This run uses the IHP SG13G2 PDK with a modified .lib file. The gates' delay, capacitance and power values were changed, so the results differ from those of the original IHP SG13G2. The other PDK files (.lef, .gds, wire RC) are unchanged.

==> src/rtl/maze_pkg.sv <==
// maze_pkg: grid geometry, wall code, default game constants and game-flow states
package maze_pkg;
   localparam int GRID_W = 18;
   localparam int GRID_H = 11;
   localparam int NUM_CELLS = GRID_W * GRID_H;
   localparam logic [7:0] WALL_CODE = 8'd255;
   localparam logic [7:0] DEF_START_CELL = 8'd181;
   localparam logic [7:0] DEF_GOAL_CELL = 8'd16;
   localparam logic [2:0] DEF_LIVES = 3'd3;
   typedef enum logic [2:0] {S_IDLE, S_PLAY, S_CRASHED, S_WON, S_OVER} state_t;
endpackage

==> src/rtl/maze_position_tracker_if.sv <==
// maze_position_tracker_if: move-request inputs and game-flow outputs of the position tracker
interface maze_position_tracker_if;
   logic CTRLbtn;
   logic [7:0] next_count;
   logic [7:0] checkpoint_spot;
   logic [7:0] count;
   logic [7:0] last_valid;
   logic [7:0] begin_spot;
   logic game_pause;
   logic [2:0] lives;
   logic [15:0] steps;
   logic crash_pulse;
   logic win;
   logic over;
   modport master (
      output CTRLbtn, next_count, checkpoint_spot,
      input count, last_valid, begin_spot, game_pause, lives, steps, crash_pulse, win, over
   );
   modport slave (
      input CTRLbtn, next_count, checkpoint_spot,
      output count, last_valid, begin_spot, game_pause, lives, steps, crash_pulse, win, over
   );
endinterface

==> src/rtl/sat_counter.sv <==
// sat_counter: up-counter with synchronous clear that sticks at all-ones instead of wrapping
module sat_counter #(
   parameter int WIDTH = 16
) (
   input  logic             CLK,
   input  logic             clr_i,
   input  logic             inc_i,
   output logic [WIDTH-1:0] count_o
);
   logic [WIDTH-1:0] count_q;
   always_ff @(posedge CLK)
      count_q <= clr_i ? '0 : (inc_i && count_q != '1) ? count_q + WIDTH'(1) : count_q;
   assign count_o = count_q;
endmodule

==> src/rtl/maze_position_tracker.sv <==
// maze_position_tracker: commits player moves, tracks lives/checkpoint/steps and runs the
// idle/play/crash/won/over game flow; every output is registered.
module maze_position_tracker #(
   parameter logic [7:0] START_CELL = maze_pkg::DEF_START_CELL,
   parameter logic [7:0] GOAL_CELL  = maze_pkg::DEF_GOAL_CELL,
   parameter logic [2:0] LIVES      = maze_pkg::DEF_LIVES,
   parameter int         NUM_CELLS  = maze_pkg::NUM_CELLS
) (
   input logic CLK,
   input logic RESET,
   maze_position_tracker_if.slave bus
);
   import maze_pkg::*;
   state_t state_q, state_d;
   logic [7:0] count_q, count_d, last_q, last_d, begin_q, begin_d;
   logic [2:0] lives_q, lives_d;
   logic crash_q, crash_d, pause_q, win_q, over_q, step;
   // Any code outside the grid, including the 255 wall marker, is a crash.
   wire wall = int'(bus.next_count) >= NUM_CELLS;
   always_comb begin
      state_d = state_q;
      count_d = count_q;
      last_d  = last_q;
      begin_d = begin_q;
      lives_d = lives_q;
      crash_d = 1'b0;
      step    = 1'b0;
      case (state_q)
         S_IDLE: state_d = bus.CTRLbtn ? S_PLAY : S_IDLE;
         S_PLAY:
            if (wall) begin
               count_d = WALL_CODE;
               crash_d = 1'b1;
               lives_d = (lives_q != 3'd0) ? lives_q - 3'd1 : 3'd0;
               state_d = (lives_q <= 3'd1) ? S_OVER : S_CRASHED;
            end else if (bus.next_count != count_q) begin
               count_d = bus.next_count;
               last_d  = bus.next_count;
               step    = 1'b1;
               begin_d = (bus.checkpoint_spot != WALL_CODE && bus.next_count == bus.checkpoint_spot)
                         ? bus.next_count : begin_q;
               state_d = (bus.next_count == GOAL_CELL) ? S_WON : S_PLAY;
            end
         S_CRASHED:
            if (!wall) begin
               count_d = bus.next_count;
               last_d  = bus.next_count;
               state_d = S_PLAY;
            end
         default: ;
      endcase
   end
   always_ff @(posedge CLK) begin
      if (!RESET) begin
         state_q <= S_IDLE;
         count_q <= START_CELL;
         last_q  <= START_CELL;
         begin_q <= START_CELL;
         lives_q <= LIVES;
         crash_q <= 1'b0;
         pause_q <= 1'b0;
         win_q   <= 1'b0;
         over_q  <= 1'b0;
      end else begin
         state_q <= state_d;
         count_q <= count_d;
         last_q  <= last_d;
         begin_q <= begin_d;
         lives_q <= lives_d;
         crash_q <= crash_d;
         pause_q <= state_d == S_PLAY || state_d == S_CRASHED;
         win_q   <= state_d == S_WON;
         over_q  <= state_d == S_OVER;
      end
   end
   sat_counter #(.WIDTH(16)) u_steps (
      .CLK    (CLK),
      .clr_i  (!RESET),
      .inc_i  (step),
      .count_o(bus.steps)
   );
   assign bus.count       = count_q;
   assign bus.last_valid  = last_q;
   assign bus.begin_spot  = begin_q;
   assign bus.game_pause  = pause_q;
   assign bus.lives       = lives_q;
   assign bus.crash_pulse = crash_q;
   assign bus.win         = win_q;
   assign bus.over        = over_q;
endmodule
==> src/flat_wrapper.sv <==
// flat-port wrapper written by rule: the top's interface ports become plain ports
module maze_position_tracker_flat import maze_pkg::*;
#(
   parameter logic [7:0] START_CELL = maze_pkg::DEF_START_CELL,
   parameter logic [7:0] GOAL_CELL  = maze_pkg::DEF_GOAL_CELL,
   parameter logic [2:0] LIVES      = maze_pkg::DEF_LIVES,
   parameter int         NUM_CELLS  = maze_pkg::NUM_CELLS
)
  (CLK, RESET, bus_CTRLbtn, bus_next_count, bus_checkpoint_spot, bus_count, bus_last_valid, bus_begin_spot, bus_game_pause, bus_lives, bus_steps, bus_crash_pulse, bus_win, bus_over);
  maze_position_tracker_if bus_i ();
  input logic CLK;
  input logic RESET;
  input wire logic [$bits(bus_i.CTRLbtn)-1:0] bus_CTRLbtn;
  input wire logic [$bits(bus_i.next_count)-1:0] bus_next_count;
  input wire logic [$bits(bus_i.checkpoint_spot)-1:0] bus_checkpoint_spot;
  output wire logic [$bits(bus_i.count)-1:0] bus_count;
  output wire logic [$bits(bus_i.last_valid)-1:0] bus_last_valid;
  output wire logic [$bits(bus_i.begin_spot)-1:0] bus_begin_spot;
  output wire logic [$bits(bus_i.game_pause)-1:0] bus_game_pause;
  output wire logic [$bits(bus_i.lives)-1:0] bus_lives;
  output wire logic [$bits(bus_i.steps)-1:0] bus_steps;
  output wire logic [$bits(bus_i.crash_pulse)-1:0] bus_crash_pulse;
  output wire logic [$bits(bus_i.win)-1:0] bus_win;
  output wire logic [$bits(bus_i.over)-1:0] bus_over;
  assign bus_i.CTRLbtn = bus_CTRLbtn;
  assign bus_i.next_count = bus_next_count;
  assign bus_i.checkpoint_spot = bus_checkpoint_spot;
  assign bus_count = bus_i.count;
  assign bus_last_valid = bus_i.last_valid;
  assign bus_begin_spot = bus_i.begin_spot;
  assign bus_game_pause = bus_i.game_pause;
  assign bus_lives = bus_i.lives;
  assign bus_steps = bus_i.steps;
  assign bus_crash_pulse = bus_i.crash_pulse;
  assign bus_win = bus_i.win;
  assign bus_over = bus_i.over;
  maze_position_tracker #(.START_CELL(START_CELL), .GOAL_CELL(GOAL_CELL), .LIVES(LIVES), .NUM_CELLS(NUM_CELLS)) u_core (.CLK(CLK), .RESET(RESET), .bus(bus_i));
endmodule
==> config.mk <==
export PLATFORM = ihp-sg13g2
export DESIGN_NAME = maze_position_tracker_flat
export DESIGN_NICKNAME = d
export VERILOG_FILES = /design/src/rtl/maze_pkg.sv /design/src/rtl/maze_position_tracker_if.sv /design/src/rtl/sat_counter.sv /design/src/rtl/maze_position_tracker.sv /design/src/flat_wrapper.sv
export SDC_FILE = /design/constraint.sdc
export NUM_CORES = 1
export LEC_CHECK = 0
export BUFFER_PORTS_ARGS = -buffer_cell sg13g2_buf_2
export CAP_MARGIN = 40
export CORE_AREA = 20 20 113 116
export DETAILED_ROUTE_END_ITERATION = 10
export DIE_AREA = 0 0 133 136
export HOLD_SLACK_MARGIN = 0.06
export LIB_FILES = /design/modified/sg13g2_stdcell_typ_1p20V_25C.lib
export PLACE_DENSITY_LB_ADDON = 0.15
export SYNTH_ARGS = -nofsm -noshare
export SYNTH_HDL_FRONTEND = slang
export SYNTH_HIERARCHICAL = 1
export SYNTH_SLANG_ARGS = --single-unit
==> constraint.sdc <==
create_clock -name CLK -period 2.1 [get_ports CLK]
set_input_delay 0.21 -clock CLK [delete_from_list [all_inputs] [get_ports CLK]]
set_output_delay 0.21 -clock CLK [all_outputs]
set_load 0.01 [all_outputs]
==> ihp-sg13g2_excerpts/config.mk <==
# Some lines of ihp-sg13g2/config.mk
# A value set with ?= is a default, which the design's own settings replace.
export DONT_USE_CELLS += \
sg13g2_lgcp_1 \
sg13g2_sighold \
sg13g2_slgcp_1 \
sg13g2_dfrbp_2
export CORE_MARGIN ?= 17.5
export PLACE_DENSITY ?= 0.65
export MIN_ROUTING_LAYER    ?= Metal2
export MAX_ROUTING_LAYER    ?= Metal5
==> ihp-sg13g2_excerpts/tech.lef <==
# Some lines of ihp-sg13g2/lef/sg13g2_tech.lef
LAYER Metal1
  TYPE ROUTING ;
  DIRECTION HORIZONTAL ;
  PITCH 0.42 ;
  WIDTH 0.16 ;
END Metal1
LAYER Metal2
  TYPE ROUTING ;
  DIRECTION VERTICAL ;
  PITCH 0.48 ;
  WIDTH 0.20 ;
END Metal2
LAYER Metal3
  TYPE ROUTING ;
  DIRECTION HORIZONTAL ;
  PITCH 0.42 ;
  WIDTH 0.20 ;
END Metal3
LAYER Metal4
  TYPE ROUTING ;
  DIRECTION VERTICAL ;
  PITCH 0.48 ;
  WIDTH 0.20 ;
END Metal4
LAYER Metal5
  TYPE ROUTING ;
  DIRECTION HORIZONTAL ;
  PITCH 0.42 ;
  WIDTH 0.20 ;
END Metal5
# Some lines of ihp-sg13g2/lef/sg13g2_stdcell.lef
SITE CoreSite
  CLASS CORE ;
  SIZE 0.48 BY 3.78 ;
END CoreSite
==> ihp-sg13g2_excerpts/setRC.tcl <==
# Some lines of ihp-sg13g2/setRC.tcl
# kohm/um and pF/um, for estimates until the routed wires are extracted.
set_layer_rc -layer Metal2 -resistance 2.53519E-03 -capacitance 1.69121E-04
set_layer_rc -layer Metal3 -resistance 1.54329E-03 -capacitance 1.82832E-04
set_layer_rc -layer Metal4 -resistance 6.31424E-04 -capacitance 1.66454E-04
set_layer_rc -layer Metal5 -resistance 6.84051E-04 -capacitance 8.57431E-05
set_wire_rc -signal -resistance 2.07259E-03 -capacitance 1.73072E-04
set_wire_rc -clock -resistance 2.48603E-03 -capacitance 1.44812E-04
==> ihp-sg13g2_excerpts/modified/cells.lib <==
/* modified .lib (not the original values) */
/* An excerpt, not the whole library; the values are the modified ones that the flow read. Cells:
   for some kinds of gate, the type with the most instances after synthesis of the first run. It
   also covers part of the worst setup path after synthesis of the first run. Delay tables are given
   for some arcs of that path, cut to the rows and columns near its slews and loads. Where several
   tables fit an arc's edges, the slowest sets its delay; tables that set no delay on this path are
   left out. The other tables are samples, cut to their first index points. Other cells, attributes
   and tables are omitted. */
/* /design/modified/sg13g2_stdcell_typ_1p20V_25C.lib (modified) */
library (sg13g2_stdcell_typ_1p20V_25C) {
  delay_model : table_lookup;
  capacitive_load_unit (1,pf);
  leakage_power_unit : "1pW";
  time_unit : "1ns";
  voltage_unit : "1V";
  input_threshold_pct_fall : 50;
  input_threshold_pct_rise : 50;
  nom_voltage : 1.2;
  output_threshold_pct_fall : 50;
  output_threshold_pct_rise : 50;
  slew_lower_threshold_pct_fall : 20;
  slew_lower_threshold_pct_rise : 20;
  slew_upper_threshold_pct_fall : 80;
  slew_upper_threshold_pct_rise : 80;
  power_lut_template (POWER_7x7ds1) {
    variable_1 : input_transition_time;
    variable_2 : total_output_net_capacitance;
  }
  lu_table_template (TIMING_DELAY_7x7ds1) {
    variable_1 : input_net_transition;
    variable_2 : total_output_net_capacitance;
  }
  power_lut_template (passive_POWER_7x1ds1) {
    variable_1 : input_transition_time;
  }
  cell (sg13g2_a21o_1) {
    area : 12.7008;
    pin (X) {
      direction : "output";
      function : "((A1*A2)+B1)";
      timing () {
        related_pin : "A2";
        timing_sense : positive_unate;
        timing_type : combinational;
        when : "!B1";
        cell_fall (TIMING_DELAY_7x7ds1) {
          index_1 ("0.0966, 0.174");
          index_2 ("0.001, 0.0234, 0.039");
          values ( \
            "0.129168, 0.193003, 0.228399", \
            "0.150482, 0.215666, 0.251352" \
          );
        }
      }
    }
    pin (A1) {
      direction : "input";
      capacitance : 0.00290781;
    }
    pin (A2) {
      direction : "input";
      capacitance : 0.00300385;
    }
    pin (B1) {
      direction : "input";
      capacitance : 0.00281584;
    }
  }
  cell (sg13g2_a21oi_1) {
    area : 9.072;
    cell_leakage_power : 82.4234;
    pin (Y) {
      direction : "output";
      function : "!((A1*A2)+B1)";
    }
    pin (A1) {
      direction : "input";
      capacitance : 0.00322489;
    }
    pin (A2) {
      direction : "input";
      capacitance : 0.00326295;
    }
    pin (B1) {
      direction : "input";
      capacitance : 0.00307977;
    }
  }
  cell (sg13g2_and2_1) {
    area : 9.072;
    cell_leakage_power : 110.088;
    pin (X) {
      direction : "output";
      function : "(A*B)";
    }
    pin (A) {
      direction : "input";
      capacitance : 0.00254256;
    }
    pin (B) {
      direction : "input";
      capacitance : 0.00253612;
    }
  }
  cell (sg13g2_and4_1) {
    area : 14.5152;
    pin (X) {
      direction : "output";
      function : "(A*B*C*D)";
      timing () {
        related_pin : "D";
        timing_sense : positive_unate;
        timing_type : combinational;
        cell_rise (TIMING_DELAY_7x7ds1) {
          index_1 ("0.0186, 0.0966");
          index_2 ("0.001, 0.0234, 0.039");
          values ( \
            "0.131289, 0.209164, 0.251959", \
            "0.157562, 0.235797, 0.278473" \
          );
        }
      }
    }
    pin (A) {
      direction : "input";
      capacitance : 0.00236977;
    }
    pin (B) {
      direction : "input";
      capacitance : 0.00249579;
    }
    pin (C) {
      direction : "input";
      capacitance : 0.00249119;
    }
    pin (D) {
      direction : "input";
      capacitance : 0.00249915;
    }
  }
  cell (sg13g2_buf_1) {
    area : 7.2576;
    cell_leakage_power : 143.412;
    pin (X) {
      direction : "output";
      function : "A";
    }
    pin (A) {
      direction : "input";
      capacitance : 0.002535;
    }
  }
  cell (sg13g2_buf_4) {
    area : 14.5152;
    pin (X) {
      direction : "output";
      function : "A";
      timing () {
        related_pin : "A";
        timing_sense : positive_unate;
        timing_type : combinational;
        cell_rise (TIMING_DELAY_7x7ds1) {
          index_1 ("0.0966, 0.174");
          index_2 ("0.001, 0.0936");
          values ( \
            "0.123818, 0.208289", \
            "0.156276, 0.243467" \
          );
        }
      }
    }
    pin (A) {
      direction : "input";
      capacitance : 0.00414641;
    }
  }
  cell (sg13g2_dfrbpq_1) {
    area : 48.9888;
    cell_leakage_power : 469.675;
    pin (Q) {
      direction : "output";
      function : "IQ";
      timing () {
        related_pin : "CLK";
        timing_sense : non_unate;
        timing_type : rising_edge;
        cell_fall (TIMING_DELAY_7x7ds1) {
          index_1 ("0.0186, 0.0966");
          index_2 ("0.001, 0.0234");
          values ( \
            "0.152742, 0.207027", \
            "0.189975, 0.244384" \
          );
        }
      }
    }
    pin (CLK) {
      direction : "input";
      capacitance : 0.00268659;
      internal_power () {
        rise_power (passive_POWER_7x1ds1) {
          index_1 ("0.0186, 0.0966");
          values ( \
            "0.0109363, 0.0105539" \
          );
        }
      }
    }
    pin (D) {
      direction : "input";
      capacitance : 0.00137703;
    }
    pin (RESET_B) {
      direction : "input";
      capacitance : 0.00493406;
    }
    ff (IQ,IQN) {
      clear : "RESET_B'";
      clocked_on : "CLK";
      next_state : "D";
    }
  }
  cell (sg13g2_inv_1) {
    area : 5.4432;
    cell_leakage_power : 69.3035;
    pin (Y) {
      direction : "output";
      function : "!(A)";
      timing () {
        related_pin : "A";
        timing_sense : negative_unate;
        timing_type : combinational;
        cell_rise (TIMING_DELAY_7x7ds1) {
          index_1 ("0.0186, 0.0966");
          index_2 ("0.001, 0.0234");
          values ( \
            "0.0164518, 0.0679175", \
            "0.0318667, 0.101903" \
          );
        }
      }
    }
    pin (A) {
      direction : "input";
      capacitance : 0.00223661;
    }
  }
  cell (sg13g2_mux2_1) {
    area : 18.144;
    cell_leakage_power : 189.681;
    pin (X) {
      direction : "output";
      function : "(!S*A0)+(S*A1)";
      timing () {
        related_pin : "A0";
        timing_sense : positive_unate;
        timing_type : combinational;
        cell_rise (TIMING_DELAY_7x7ds1) {
          index_1 ("0.0186, 0.0966, 0.174");
          index_2 ("0.001, 0.0234, 0.039");
          values ( \
            "0.0762072, 0.144328, 0.187146", \
            "0.110464, 0.178905, 0.221816", \
            "0.133775, 0.203078, 0.246127" \
          );
        }
      }
      internal_power () {
        related_pin : "S";
        rise_power (POWER_7x7ds1) {
          index_1 ("0.0186, 0.0966");
          index_2 ("0.001, 0.0234, 0.039");
          values ( \
            "0.0157936, 0.0164558, 0.0165037", \
            "0.0156346, 0.0162633, 0.0163649" \
          );
        }
      }
    }
    pin (A0) {
      direction : "input";
      capacitance : 0.00205761;
    }
    pin (A1) {
      direction : "input";
      capacitance : 0.00213461;
    }
    pin (S) {
      direction : "input";
      capacitance : 0.00373723;
    }
  }
  cell (sg13g2_nand2_1) {
    area : 7.2576;
    cell_leakage_power : 92.62;
    pin (Y) {
      direction : "output";
      function : "!(A*B)";
    }
    pin (A) {
      direction : "input";
      capacitance : 0.00308795;
    }
    pin (B) {
      direction : "input";
      capacitance : 0.00318659;
    }
  }
  cell (sg13g2_nand4_1) {
    area : 10.8864;
    pin (Y) {
      direction : "output";
      function : "!(A*B*C*D)";
      timing () {
        related_pin : "D";
        timing_sense : negative_unate;
        timing_type : combinational;
        cell_fall (TIMING_DELAY_7x7ds1) {
          index_1 ("0.0186, 0.0966");
          index_2 ("0.001, 0.0234");
          values ( \
            "0.0829563, 0.26089", \
            "0.108794, 0.289985" \
          );
        }
      }
    }
    pin (A) {
      direction : "input";
      capacitance : 0.003072;
    }
    pin (B) {
      direction : "input";
      capacitance : 0.00322106;
    }
    pin (C) {
      direction : "input";
      capacitance : 0.0032411;
    }
    pin (D) {
      direction : "input";
      capacitance : 0.00320929;
    }
  }
  cell (sg13g2_nor2_1) {
    area : 7.2576;
    cell_leakage_power : 71.3142;
    pin (Y) {
      direction : "output";
      function : "!(A+B)";
      timing () {
        related_pin : "A";
        timing_sense : negative_unate;
        timing_type : combinational;
        cell_rise (TIMING_DELAY_7x7ds1) {
          index_1 ("0.0186, 0.0966");
          index_2 ("0.001, 0.0234, 0.039");
          values ( \
            "0.0339778, 0.140063, 0.212784", \
            "0.0531446, 0.165272, 0.238238" \
          );
        }
      }
      internal_power () {
        related_pin : "B";
        rise_power (POWER_7x7ds1) {
          index_1 ("0.0186, 0.0966, 0.174");
          index_2 ("0.001, 0.0234");
          values ( \
            "0.00289849, 0.00344062", \
            "0.00279025, 0.00311195", \
            "0.0029902, 0.00308325" \
          );
        }
      }
    }
    pin (A) {
      direction : "input";
      capacitance : 0.00325353;
    }
    pin (B) {
      direction : "input";
      capacitance : 0.00312339;
    }
  }
  cell (sg13g2_o21ai_1) {
    area : 9.072;
    cell_leakage_power : 81.0496;
    pin (Y) {
      direction : "output";
      function : "!((A1+A2)*B1)";
      timing () {
        related_pin : "A1";
        timing_sense : negative_unate;
        timing_type : combinational;
        cell_rise (TIMING_DELAY_7x7ds1) {
          index_1 ("0.0186, 0.0966, 0.174");
          index_2 ("0.001, 0.0234");
          values ( \
            "0.05481, 0.183374", \
            "0.0781856, 0.209946", \
            "0.0933849, 0.232687" \
          );
        }
      }
    }
    pin (A1) {
      direction : "input";
      capacitance : 0.00367499;
    }
    pin (A2) {
      direction : "input";
      capacitance : 0.00364125;
    }
    pin (B1) {
      direction : "input";
      capacitance : 0.0034985;
    }
  }
  cell (sg13g2_or2_2) {
    area : 10.8864;
    cell_leakage_power : 178.206;
    pin (X) {
      direction : "output";
      function : "(A+B)";
      timing () {
        related_pin : "A";
        timing_sense : positive_unate;
        timing_type : combinational;
        cell_rise (TIMING_DELAY_7x7ds1) {
          index_1 ("0.0186, 0.0966, 0.174");
          index_2 ("0.001, 0.0468, 0.078");
          values ( \
            "0.0659116, 0.136805, 0.180023", \
            "0.107041, 0.178695, 0.221896", \
            "0.135137, 0.208913, 0.252042" \
          );
        }
      }
    }
    pin (A) {
      direction : "input";
      capacitance : 0.0021368;
    }
    pin (B) {
      direction : "input";
      capacitance : 0.00198676;
    }
  }
  cell (sg13g2_tiehi) {
    area : 7.2576;
    cell_leakage_power : 69.0987;
    pin (L_HI) {
      direction : "output";
      function : "1";
    }
  }
  cell (sg13g2_xor2_1) {
    area : 14.5152;
    cell_leakage_power : 182.969;
    pin (X) {
      direction : "output";
      function : "(A^B)";
      timing () {
        related_pin : "A";
        timing_sense : non_unate;
        timing_type : combinational;
        cell_rise (TIMING_DELAY_7x7ds1) {
          index_1 ("0.0186, 0.0966, 0.174");
          index_2 ("0.001, 0.0234");
          values ( \
            "0.0587262, 0.190667", \
            "0.0873396, 0.223767", \
            "0.10485, 0.25163" \
          );
        }
      }
    }
    pin (A) {
      direction : "input";
      capacitance : 0.00436641;
    }
    pin (B) {
      direction : "input";
      capacitance : 0.00390306;
    }
  }
}
# results with the modified .lib
== Cells and area after synthesis of the first run, for the excerpt's cell types ==
{| class="wikitable"
|+ Cells by type
! library cell !! number !! area of all instances (sq um)
|-
| dfrbpq_1 || 50 || 2449.4
|-
| nor2_1 || 28 || 203.2
|-
| o21ai_1 || 20 || 181.4
|-
| mux2_1 || 18 || 326.6
|-
| nand2_1 || 18 || 130.6
|-
| inv_1 || 16 || 87.1
|-
| a21oi_1 || 14 || 127.0
|-
| xor2_1 || 12 || 174.2
|-
| and2_1 || 11 || 99.8
|-
| nand4_1 || 9 || 98.0
|-
| buf_1 || 6 || 43.5
|-
| and4_1 || 4 || 58.1
|-
| a21o_1 || 4 || 50.8
|-
| or2_2 || 3 || 32.7
|-
| buf_4 || 2 || 29.0
|-
| tiehi || 2 || 14.5
|-
| types not in the excerpt (18) || 76 || 878.0
|-
| all cells || 293 || 4984.0
|}

== Cell delays on the worst setup path before layout of the first run ==
OpenSTA, ideal clock, no wires.

* Path type: reg-to-reg
* Launch clock arrival: 0.0000 ns

{| class="wikitable"
|+ Arc by arc
! library cell !! arc !! transitions !! input transition (ns) !! load capacitance (pF) !! arc delay (ns) !! arrival at the output (ns)
|-
| dfrbpq_1 || CLK -> Q || rise -> fall || 0.0000 || 0.0229 || 0.1969 || 0.1969
|-
| inv_1 || A -> Y || fall -> rise || 0.0765 || 0.0172 || 0.0751 || 0.2721
|-
| nand4_1 || B -> Y || rise -> fall || 0.0679 || 0.0032 || 0.1051 || 0.3772
|-
| a221oi_1 || A2 -> Y || fall -> rise || 0.0782 || 0.0043 || 0.1681 || 0.5453
|-
| buf_4 || A -> X || rise -> rise || 0.1217 || 0.0354 || 0.1661 || 0.7113
|-
| and4_1 || D -> X || rise -> rise || 0.0608 || 0.0163 || 0.1988 || 0.9101
|-
| nand4_1 || D -> Y || rise -> fall || 0.0849 || 0.0059 || 0.1444 || 1.0545
|-
| a21o_1 || A2 -> X || fall -> fall || 0.1155 || 0.0030 || 0.1401 || 1.1946
|-
| a21oi_1 || B1 -> Y || fall -> rise || 0.0285 || 0.0014 || 0.0489 || 1.2435
|}

* Data arrival time: 1.2435 ns
* Data required time: 1.9790 ns
* Path slack: 0.7355 ns

# results with the modified .lib
==> metrics.md, run 1 <==
| Metric | Value |
|---|---|
| CP startpoint kind | flip-flop |
| Pin count of the biggest net entering global routing | 9 |
| Final WS setup | 0.375 ns |
| Worst Path Arrival | 1.87 ns |
| Cts hold-fix bufs | 0 |
| Final instance area | 6100 um^2 |
| Max Slew Vio Count | 0 |
| Initial core utilization | 59.3% |
| Final sum of negative setup slack | 0 ns |
| Vias in the first global route | 2372 |
| Die area | 18100 um^2 |
| Remaining DRCs | 0 |
| Mean Syn Cell Area | 17.0 um^2 |
| Clock slew at reported path FFs | 0.05 ns |
| Max IR drop VDD | 3.97 mV |
| Hold Path Origin | RESET |
| Critical Path Sink Type | flip-flop |
| Grt ovf | 0 |
| Global-route wire length before repair | 15.1 mm |
| Pwr Total | 1.94 mW |
| Root buf cell | buf_4 |
| Core ar. | 8400 um^2 |
| Final wirelength | 9.81 mm |
| RSZ-0062 raised after global routing | false |
| Post-synth top area share | 49.1% |
| Die height | 136 um |
| Max-cap viol count | 0 |
| Final period utilization | 82.1% |
| Pre-CTS setup slack | 0.358 ns |
| F_max | 580 MHz |
| Synth Register Bits | 50 |
| Htree depth | 3 |
| Hold Path Sink | u_core/bus.last_valid[1] |
| Setup slack, reg-to-reg | 0.38 ns |
| Postcts setup bufs | 0 |
| Tapcell Cnt | 0 |
| Worst-Margin Slew | 0.445 ns |
| Avg WL per Cell | 23.3 um |
| I/O Buffers | 65 |
| Ys Warns | 5 |
| Fin nets | 437 |
| Area delta synth->final | 22.4% |
| Status | complete, no violations |
| Synthesized area | 4980 um^2 |
| Initial antenna violation count | 0 |
| Metal4 wire len | 429 um |
| Clock Skew | 0.00441 ns |
| Vias per inst | 5.75 |
| Worst-path maximum fanout | 8 |
| Tot GR Track Use | 7.55% |
| Syn Inst Count | 293 |
| R2r startpoint | u_core/state_q[2] |
| Final hold violation count | 0 |
| Crit Reg-Reg Endpoint | u_core/u_steps/count_o[6] |
| Io pins | 66 |
| Critical Path RT | 2.24 ns |
| Max-fanout violation count | 0 |
| Fin Hold WS | 0.176 ns |
| WL Metal2 | 5.28 mm |
| Synth area leader | dfrbpq_1 |
| Placed inst area | 5910 um^2 |
| Via count | 2425 |
| Antenna Nets Post-Route | 0 |
| Library cells used by synthesis | 34 |
| # diodes | 0 |
| DP HPWL | 7.95 mm |
| Pwr/cell area | 319 nW/um^2 |
| Resized cells post-CTS | 0 |
| Hold path cells | 3 |
| Kind of critical path | reg -> reg |
| Row cnt | 24 |
| HP Class | in -> reg |
| Synth area leaders | dfrbpq_1 49%, mux2_1 6.6%, nor2_1 4.1%, o21ai_1 3.6%, xor2_1 3.5% |
| Share of cells above drive strength 1 | 21.8% |
| Setup violators final | 0 |
| Seq/Total Area, Yosys | 49.1% |
| Final min period | 1.72 ns |
| Drt pass-1 iters | 4 |
| Max_slew headroom | 82.3% |
| Clk buf depth | 2 |
| Die X | 133 um |
| R2r worst-path depth | 7 |
| RePlAce Congestion | 0.525 |
| Static leakage | 193 nW |
| DRT iter0 DRCs | 159 |
| Worst skew pair latency | 0.26 ns |
| CTS buffer count | 9 |
| Post-synth top flop | dfrbpq_1 |
| WL Metal3 | 4.07 mm |
| CTS tree | done |
| # clock sinks | 50 |
## worst max-delay path: stages (launching register included)
cell and delay [ns]:
dfrbpq_1 0.24, inv_1 0.11, nand4_1 0.13, a221oi_1 0.42, and4_1 0.30, nand4_1 0.17, a21o_1 0.16, a21oi_1 0.06
## synthesized netlist by cell type, drive strengths merged (5+ instances only)
cell	instances
dfrbpq	50
nor2	28
o21ai	20
mux2	18
nand2	18
nand2b	17
inv	16
a21oi	15
xor2	12
and2	11
nor4	10
buf	9
nand4	9
nor3	9
nand3	7
a221oi	6
nor2b	6
a22oi	5
## layout make-up
| cell class | instances | area (um^2) |
|---|---|---|
| Tie cell | 50 | 363 |
| Clock buffer | 15 | 185 |
| Sequential cell | 50 | 2450 |
| Fill cell | 407 | 2310 |
| Inverter | 16 | 87.1 |
| Multi-Input combinational cell | 216 | 2350 |
| Timing Repair Buffer | 75 | 662 |
## per-layer routing
layer   track usage [%]  up-vias  share of wire (%)
Metal1                -     1274                  -
Metal2             21.4     1074                 54
Metal3             10.4       74                 41
Metal4                0        3                4.4
Metal5                0        -               0.30
## sequential cells by signal, indices dropped and copies added (netlist names)
| name | count |
|---|---|
| u_core/bus.begin_spot | 8 |
| u_core/bus.count | 8 |
| u_core/bus.crash_pulse | 1 |
| u_core/bus.game_pause | 1 |
| u_core/bus.last_valid | 8 |
| u_core/bus.lives | 3 |
| u_core/bus.over | 1 |
| u_core/bus.win | 1 |
| u_core/state_q | 3 |
| u_core/u_steps/count_o | 16 |
## report_power, final
part	internal [mW]	switching [mW]	total (mW)
combinational	0.105	0.103	0.208
clock	0.243	0.204	0.447
sequential	1.27	0.0167	1.29
## placed cells by master, fill, tap and decap left out, types with 2 or more instances in the layout
cell type	instances
nor3_1	6
or2_2	3
buf_2	71
and3_1	2
xnor2_1	4
nand2b_1	17
dfrbpq_1	50
nor2_1	28
a22oi_1	5
nand3_1	7
nor2b_1	6
a221oi_1	6
mux2_1	18
o21ai_1	20
xor2_1	12
a21oi_1	14
buf_1	10
and4_1	4
tiehi	50
nand2_1	18
nor3_2	3
nand4_1	9
buf_4	9
a21o_1	4
nor4_1	6
inv_1	16
and2_1	11
nand3b_1	4
nor4_2	4
## cell families (layout without fill, tap and decap cells)
family	after synthesis	after routing	share of synthesized area [%]
AND/OR/NAND/NOR	132	132	25.6
AO/OA/AOI/OAI	50	50	10.3
flip-flops	50	50	49.1
buffers and inverters	25	106	3.39
multiplexers	18	18	6.55
XOR/XNOR	16	16	4.66
other	2	50	0.291
## metrics by stage
step                util [%]  instances
floorplan                  -        341
global placement        70.4        407
detailed placement      70.4        407
CTS                     72.6        422
global route            72.6        422
finish                  72.6        422
## worst max-delay path by stage
| stage | slack (ns) | start | to | cells after the start |
|---|---|---|---|---|
| after floorplan | 0.74 | u_core/state_q[2] | u_core/u_steps/count_o[6] | 8 |
| after global placement | 0.45 | bus_next_count[2] | u_core/u_steps/count_o[6] | 8 |
| after detailed placement | 0.36 | bus_next_count[2] | u_core/u_steps/count_o[6] | 8 |
| after CTS | 0.42 | u_core/state_q[2] | u_core/u_steps/count_o[6] | 7 |
| after global routing | 0.29 | u_core/state_q[2] | u_core/bus.count[1] | 7 |
| final | 0.38 | u_core/state_q[2] | u_core/u_steps/count_o[6] | 7 |
(Power assumes the default switching activity.)
==> inputs of run 2 (changes only) <==
--- a/config.mk
+++ b/config.mk
@@ -7,9 +7,9 @@
 export LEC_CHECK = 0
 export BUFFER_PORTS_ARGS = -buffer_cell sg13g2_buf_2
 export CAP_MARGIN = 40
-export CORE_AREA = 20 20 113 116
+export CORE_AREA = 20 20 117 120
 export DETAILED_ROUTE_END_ITERATION = 10
-export DIE_AREA = 0 0 133 136
+export DIE_AREA = 0 0 137 140
 export HOLD_SLACK_MARGIN = 0.06
 export LIB_FILES = /design/modified/sg13g2_stdcell_typ_1p20V_25C.lib
 export PLACE_DENSITY_LB_ADDON = 0.15
==> constraint.sdc (replaced) <==
create_clock -name CLK -period 1.7 [get_ports CLK]
set_input_delay 0.17 -clock CLK [delete_from_list [all_inputs] [get_ports CLK]]
set_output_delay 0.17 -clock CLK [all_outputs]
set_load 0.01 [all_outputs]
# results with the modified .lib
==> metrics.md, run 2 (same netlist as run 1, synthesis figures left out) <==
| Metric | Value |
|---|---|
| Status | complete, no violations |
| Placed inst area | 5930 um^2 |
| Finished Core Util | 67.1% |
| Worst-path maximum fanout | 5 |
| DP HPWL | 7.88 mm |
| Fin Hold WS | 0.164 ns |
| Max layer used | Metal5 |
| Tapcell Cnt | 0 |
| Worst skew pair latency | 0.27 ns |
| Die height | 140 um |
| Post-layout instance count excluding filler cells | 424 |
| Initial antenna violation count | 0 |
| F_max | 659 MHz |
| WL Metal3 | 4.41 mm |
| Clk buf depth | 2 |
| I/O Buffers | 65 |
| Max IR drop VDD | 5.06 mV |
| Pwr Total | 2.41 mW |
| DRT iter0 DRCs | 144 |
| Remaining DRCs | 0 |
| Final hold violation count | 0 |
| Clock Skew | 0.00849 ns |
| Clock slew at reported path FFs | 0.06 ns |
| # clock sinks | 50 |
| Final instance area | 6110 um^2 |
| Pin count of the biggest net entering global routing | 9 |
| CP startpoint kind | flip-flop |
| Hold path cells | 3 |
| Postcts setup bufs | 0 |
| Metal4 wire len | 352 um |
| Antenna Nets Post-Route | 0 |
| Final wirelength | 9.92 mm |
| Global-route wire length before repair | 15.9 mm |
| WL Metal2 | 5.14 mm |
| Avg WL per Cell | 23.4 um |
| Max_slew headroom | 84.8% |
| Largest register FFs | 16 |
| Cts hold-fix bufs | 0 |
| Setup violators final | 0 |
| Static leakage | 239 nW |
| Area delta synth->final | 22.7% |
| RePlAce Congestion | 0.516 |
| Core ar. | 9120 um^2 |
| Final period utilization | 89.2% |
| CTS tree | done |
| Vias in the first global route | 2536 |
| Final min period | 1.52 ns |
| Io pins | 66 |
| RSZ-0062 raised after global routing | false |
| Worst-Margin Slew | 0.382 ns |
| Fin nets | 439 |
| Max-cap viol count | 0 |
| Root buf cell | buf_4 |
| Drt pass-1 iters | 4 |
| Final sum of negative setup slack | 0 ns |
| Tot GR Track Use | 7.23% |
| Vias per inst | 5.66 |
| Die X | 137 um |
| Grt ovf | 0 |
| R2r worst-path depth | 7 |
| Row cnt | 25 |
| Pre-CTS setup slack | 0.0992 ns |
| Initial core utilization | 54.7% |
| Kind of critical path | reg -> reg |
| Share of cells above drive strength 1 | 21.9% |
| Resized cells post-CTS | 0 |
| Critical Path Sink Type | flip-flop |
| Htree depth | 3 |
| Via count | 2401 |
| Most common cell after layout, fill and taps aside | buf_2 |
| Placed insts | 409 |
| Commonest cells after routing, fill and taps aside | 72 x buf_2, 50 x dfrbpq_1, 50 x tiehi |
| Critical Path RT | 1.86 ns |
| CTS buffer count | 9 |
| Max Slew Vio Count | 0 |
| HP Class | in -> reg |
| Pwr/cell area | 394 nW/um^2 |
| Worst Path Arrival | 1.68 ns |
| Final WS setup | 0.183 ns |
| Die area | 19200 um^2 |
| Max-fanout violation count | 0 |
| # diodes | 0 |
run 2: layer usage:
metal / global-route usage (%) / vias up
Metal1: - / 1275
Metal2: 18.2 / 1073
Metal5: 0 / -
Metal4: 0.542 / 2
Metal3: 11.2 / 51
run 2: layout make-up:
class | instances | area, um^2
repair buffers | 77 | 679
fillers | 470 | 3000
multi-input cells | 216 | 2350
flip-flops and latches | 50 | 2450
tie cells | 50 | 363
clock buffers | 15 | 185
inverters | 16 | 87.1
run 2: path summary, 6_finish.rpt:
| kind | from | endpoint | slack (ns) |
|---|---|---|---|
| max reg2reg | u_core/state_q[2] | u_core/u_steps/count_o[9] | 0.18 |
| min reg2reg | u_core/bus.last_valid[1] | u_core/bus.last_valid[1] | 0.29 |
| max | u_core/state_q[2] | u_core/u_steps/count_o[9] | 0.18 |
| min | bus_next_count[3] | u_core/bus.count[3] | 0.16 |
run 2: critical path, cell delays in order (launching register included):
cell	delay [ns]
dfrbpq_1	0.19
inv_1	0.08
nand4_1	0.13
a221oi_1	0.31
nand2_1	0.25
nor3_2	0.16
nand3b_1	0.14
mux2_1	0.15
run 2: power by group:
part / switching [mW] / internal [mW] / total [mW]
registers: 0.0213 / 1.57 / 1.59
logic: 0.125 / 0.130 / 0.255
clock network: 0.264 / 0.301 / 0.565
total: 0.410 / 2.00 / 2.41
==> inputs of run 3 (changes only) <==
--- a/config.mk
+++ b/config.mk
@@ -5,14 +5,17 @@
 export SDC_FILE = /design/constraint.sdc
 export NUM_CORES = 1
 export LEC_CHECK = 0
-export BUFFER_PORTS_ARGS = -buffer_cell sg13g2_buf_2
 export CAP_MARGIN = 40
-export CORE_AREA = 20 20 117 120
+export CELL_PAD_IN_SITES_DETAIL_PLACEMENT = 2
+export CELL_PAD_IN_SITES_GLOBAL_PLACEMENT = 2
+export CORE_AREA = 20 20 132 135
 export DETAILED_ROUTE_END_ITERATION = 10
-export DIE_AREA = 0 0 137 140
+export DIE_AREA = 0 0 152 155
+export DONT_BUFFER_PORTS = 1
 export HOLD_SLACK_MARGIN = 0.06
 export LIB_FILES = /design/modified/sg13g2_stdcell_typ_1p20V_25C.lib
 export PLACE_DENSITY_LB_ADDON = 0.15
+export SLEW_MARGIN = 20
 export SYNTH_ARGS = -nofsm -noshare
 export SYNTH_HDL_FRONTEND = slang
 export SYNTH_HIERARCHICAL = 1
# results with the modified .lib
==> metrics.md, run 3 (same netlist as run 1, synthesis figures left out) <==
| Metric | Value |
|---|---|
| Status | complete, no violations |
| Worst Path Arrival | 1.72 ns |
| Die height | 155 um |
| Max_slew headroom | 83.7% |
| Clk buf depth | 2 |
| Via count | 2253 |
| Max-fanout violation count | 0 |
| Avg WL per Cell | 32.2 um |
| Drt pass-1 iters | 4 |
| Root buf cell | buf_4 |
| Area delta synth->final | 14.9% |
| Seq. cell area | 2450 um^2 |
| Initial core utilization | 40.7% |
| Tot GR Track Use | 7.04% |
| Static leakage | 484 nW |
| HP Class | in -> reg |
| Post-layout instance count excluding filler cells | 372 |
| Most common cell after layout, fill and taps aside | tiehi |
| Multi-input combinational cell area | 2350 um^2 |
| Delay-heaviest family, CP | simple AND/OR/NAND/NOR gates |
| Die X | 152 um |
| # diodes | 0 |
| Max IR drop VDD | 4.50 mV |
| Slowest stage delay, CP | 0.24 ns |
| Clock slew at reported path FFs | 0.06 ns |
| Tapcell Cnt | 0 |
| Pwr/cell area | 420 nW/um^2 |
| R2r startpoint | u_core/bus.count[7] |
| Worst skew pair latency | 0.28 ns |
| Kind of critical path | reg -> reg |
| Vias in the first global route | 2447 |
| Htree depth | 3 |
| Hold Path Origin | RESET |
| Finished Core Util | 46.7% |
| Crit path cell chain | xor2_1, nor4_2, a221oi_1, buf_2, and4_2, nand4_1, a21o_1, a21oi_1 |
| R2r worst-path depth | 8 |
| Final period utilization | 92.0% |
| Max-cap viol count | 0 |
| Final sum of negative setup slack | 0 ns |
| Final wirelength | 12.0 mm |
| RSZ-0062 raised after global routing | false |
| Core ar. | 12300 um^2 |
| Final hold violation count | 0 |
| Crit Reg-Reg Endpoint | u_core/u_steps/count_o[6] |
| DP HPWL | 8.80 mm |
| Fillers | 821 |
| Critical Path Sink Type | flip-flop |
| Hold path cells | 2 |
| Slowest CP cell | dfrbpq_1 |
| Share of cells above drive strength 1 | 8.33% |
| Worst-path maximum fanout | 5 |
| CTS tree | done |
| Largest register FFs | 16 |
| Commonest cells after routing, fill and taps aside | 50 x tiehi, 49 x dfrbpq_1, 28 x nor2_1 |
| CTS buffer count | 9 |
| # clock sinks | 50 |
| Worst-Margin Slew | 0.409 ns |
| Global-route wire length before repair | 18.2 mm |
| Setup violators final | 0 |
| DRT iter0 DRCs | 133 |
| Row cnt | 29 |
| Clock Skew | 0.0108 ns |
| Fin nets | 387 |
| Vias per inst | 6.06 |
| Die area | 23600 um^2 |
| F_max | 640 MHz |
| Initial antenna violation count | 0 |
| Hold Path Sink | u_core/bus.count[7] |
| Grt ovf | 0 |
| Remaining DRCs | 0 |
| Final min period | 1.56 ns |
| Max Slew Vio Count | 0 |
| Pin count of the biggest net entering global routing | 23 |
| I/O Buffers | 0 |
| RePlAce Congestion | 0.560 |
| CP startpoint kind | flip-flop |
| Critical Path RT | 1.85 ns |
| Io pins | 66 |
| Setup slack, reg-to-reg | 0.14 ns |
| Worst path bufs/invs | 1 |
| Placed insts | 344 |
| Antenna Nets Post-Route | 0 |
run 3: worst max-delay path by stage:
stage	from	slack (ns)	to	cells after the start
6_report	u_core/bus.count[7]	0.14	u_core/u_steps/count_o[6]	8
5_1_grt	u_core/state_q[2]	0.01	u_core/u_steps/count_o[6]	8
4_1_cts	u_core/state_q[2]	0.06	u_core/u_steps/count_o[6]	8
3_5_place_dp	u_core/state_q[2]	0.03	u_core/u_steps/count_o[6]	8
3_3_place_gp	u_core/state_q[2]	0.15	u_core/u_steps/count_o[6]	8
2_1_floorplan	u_core/state_q[2]	0.34	u_core/u_steps/count_o[6]	8
run 3: layer usage:
metal	vias up	wire length [um]	global-route usage (%)
Metal5	-	0	0
Metal3	20	5180	10.7
Metal2	1061	6570	18.5
Metal4	0	215	0
Metal1	1172	-	-
run 3: final cells by class:
cell class,instances,share of cell area (%)
multi-input combinational,216,41.1
sequential,50,42.8
tie,50,6.34
timing repair buffer,25,4.98
clock buffer,15,3.23
inverter,16,1.52
run 3: metrics by stage:
step	cell area (um^2)	hold WS [ns]	setup slack, ns	total power [mW]
finish	5720	0.0613	0.136	2.40
floorplan	5330	0.288	0.335	1.78
global placement	5340	0.276	0.149	1.81
global route	5720	0.0607	0.0134	2.49
detailed placement	5340	0.278	0.0343	1.82
CTS	5710	0.0610	0.0553	2.42
run 3: what timing repair did:
item                                    4_1_cts  5_1_grt
setup buffers                                 1        1
pin swaps                                     1        1
endpoints found under the setup margin        1        9
hold buffers                                 11        0
gates cloned                                  0        0
hold endpoints to repair                     15        0
gates resized for setup                       0        3
run 3: worst reg2reg max path: stages, from the launching register on:
cell and delay [ns]:
dfrbpq_1 0.24, xor2_1 0.16, nor4_2 0.07, a221oi_1 0.19, buf_2 0.17, and4_2 0.23, nand4_1 0.16, a21o_1 0.15
a21oi_1 0.06
run 3: report_power, final:
| group | internal [mW] | total [mW] | switching [mW] |
|---|---|---|---|
| Combinational | 0.116 | 0.220 | 0.104 |
| Sequential | 1.57 | 1.60 | 0.0340 |
| Clock | 0.301 | 0.581 | 0.279 |
| Total | 1.99 | 2.40 | 0.417 |
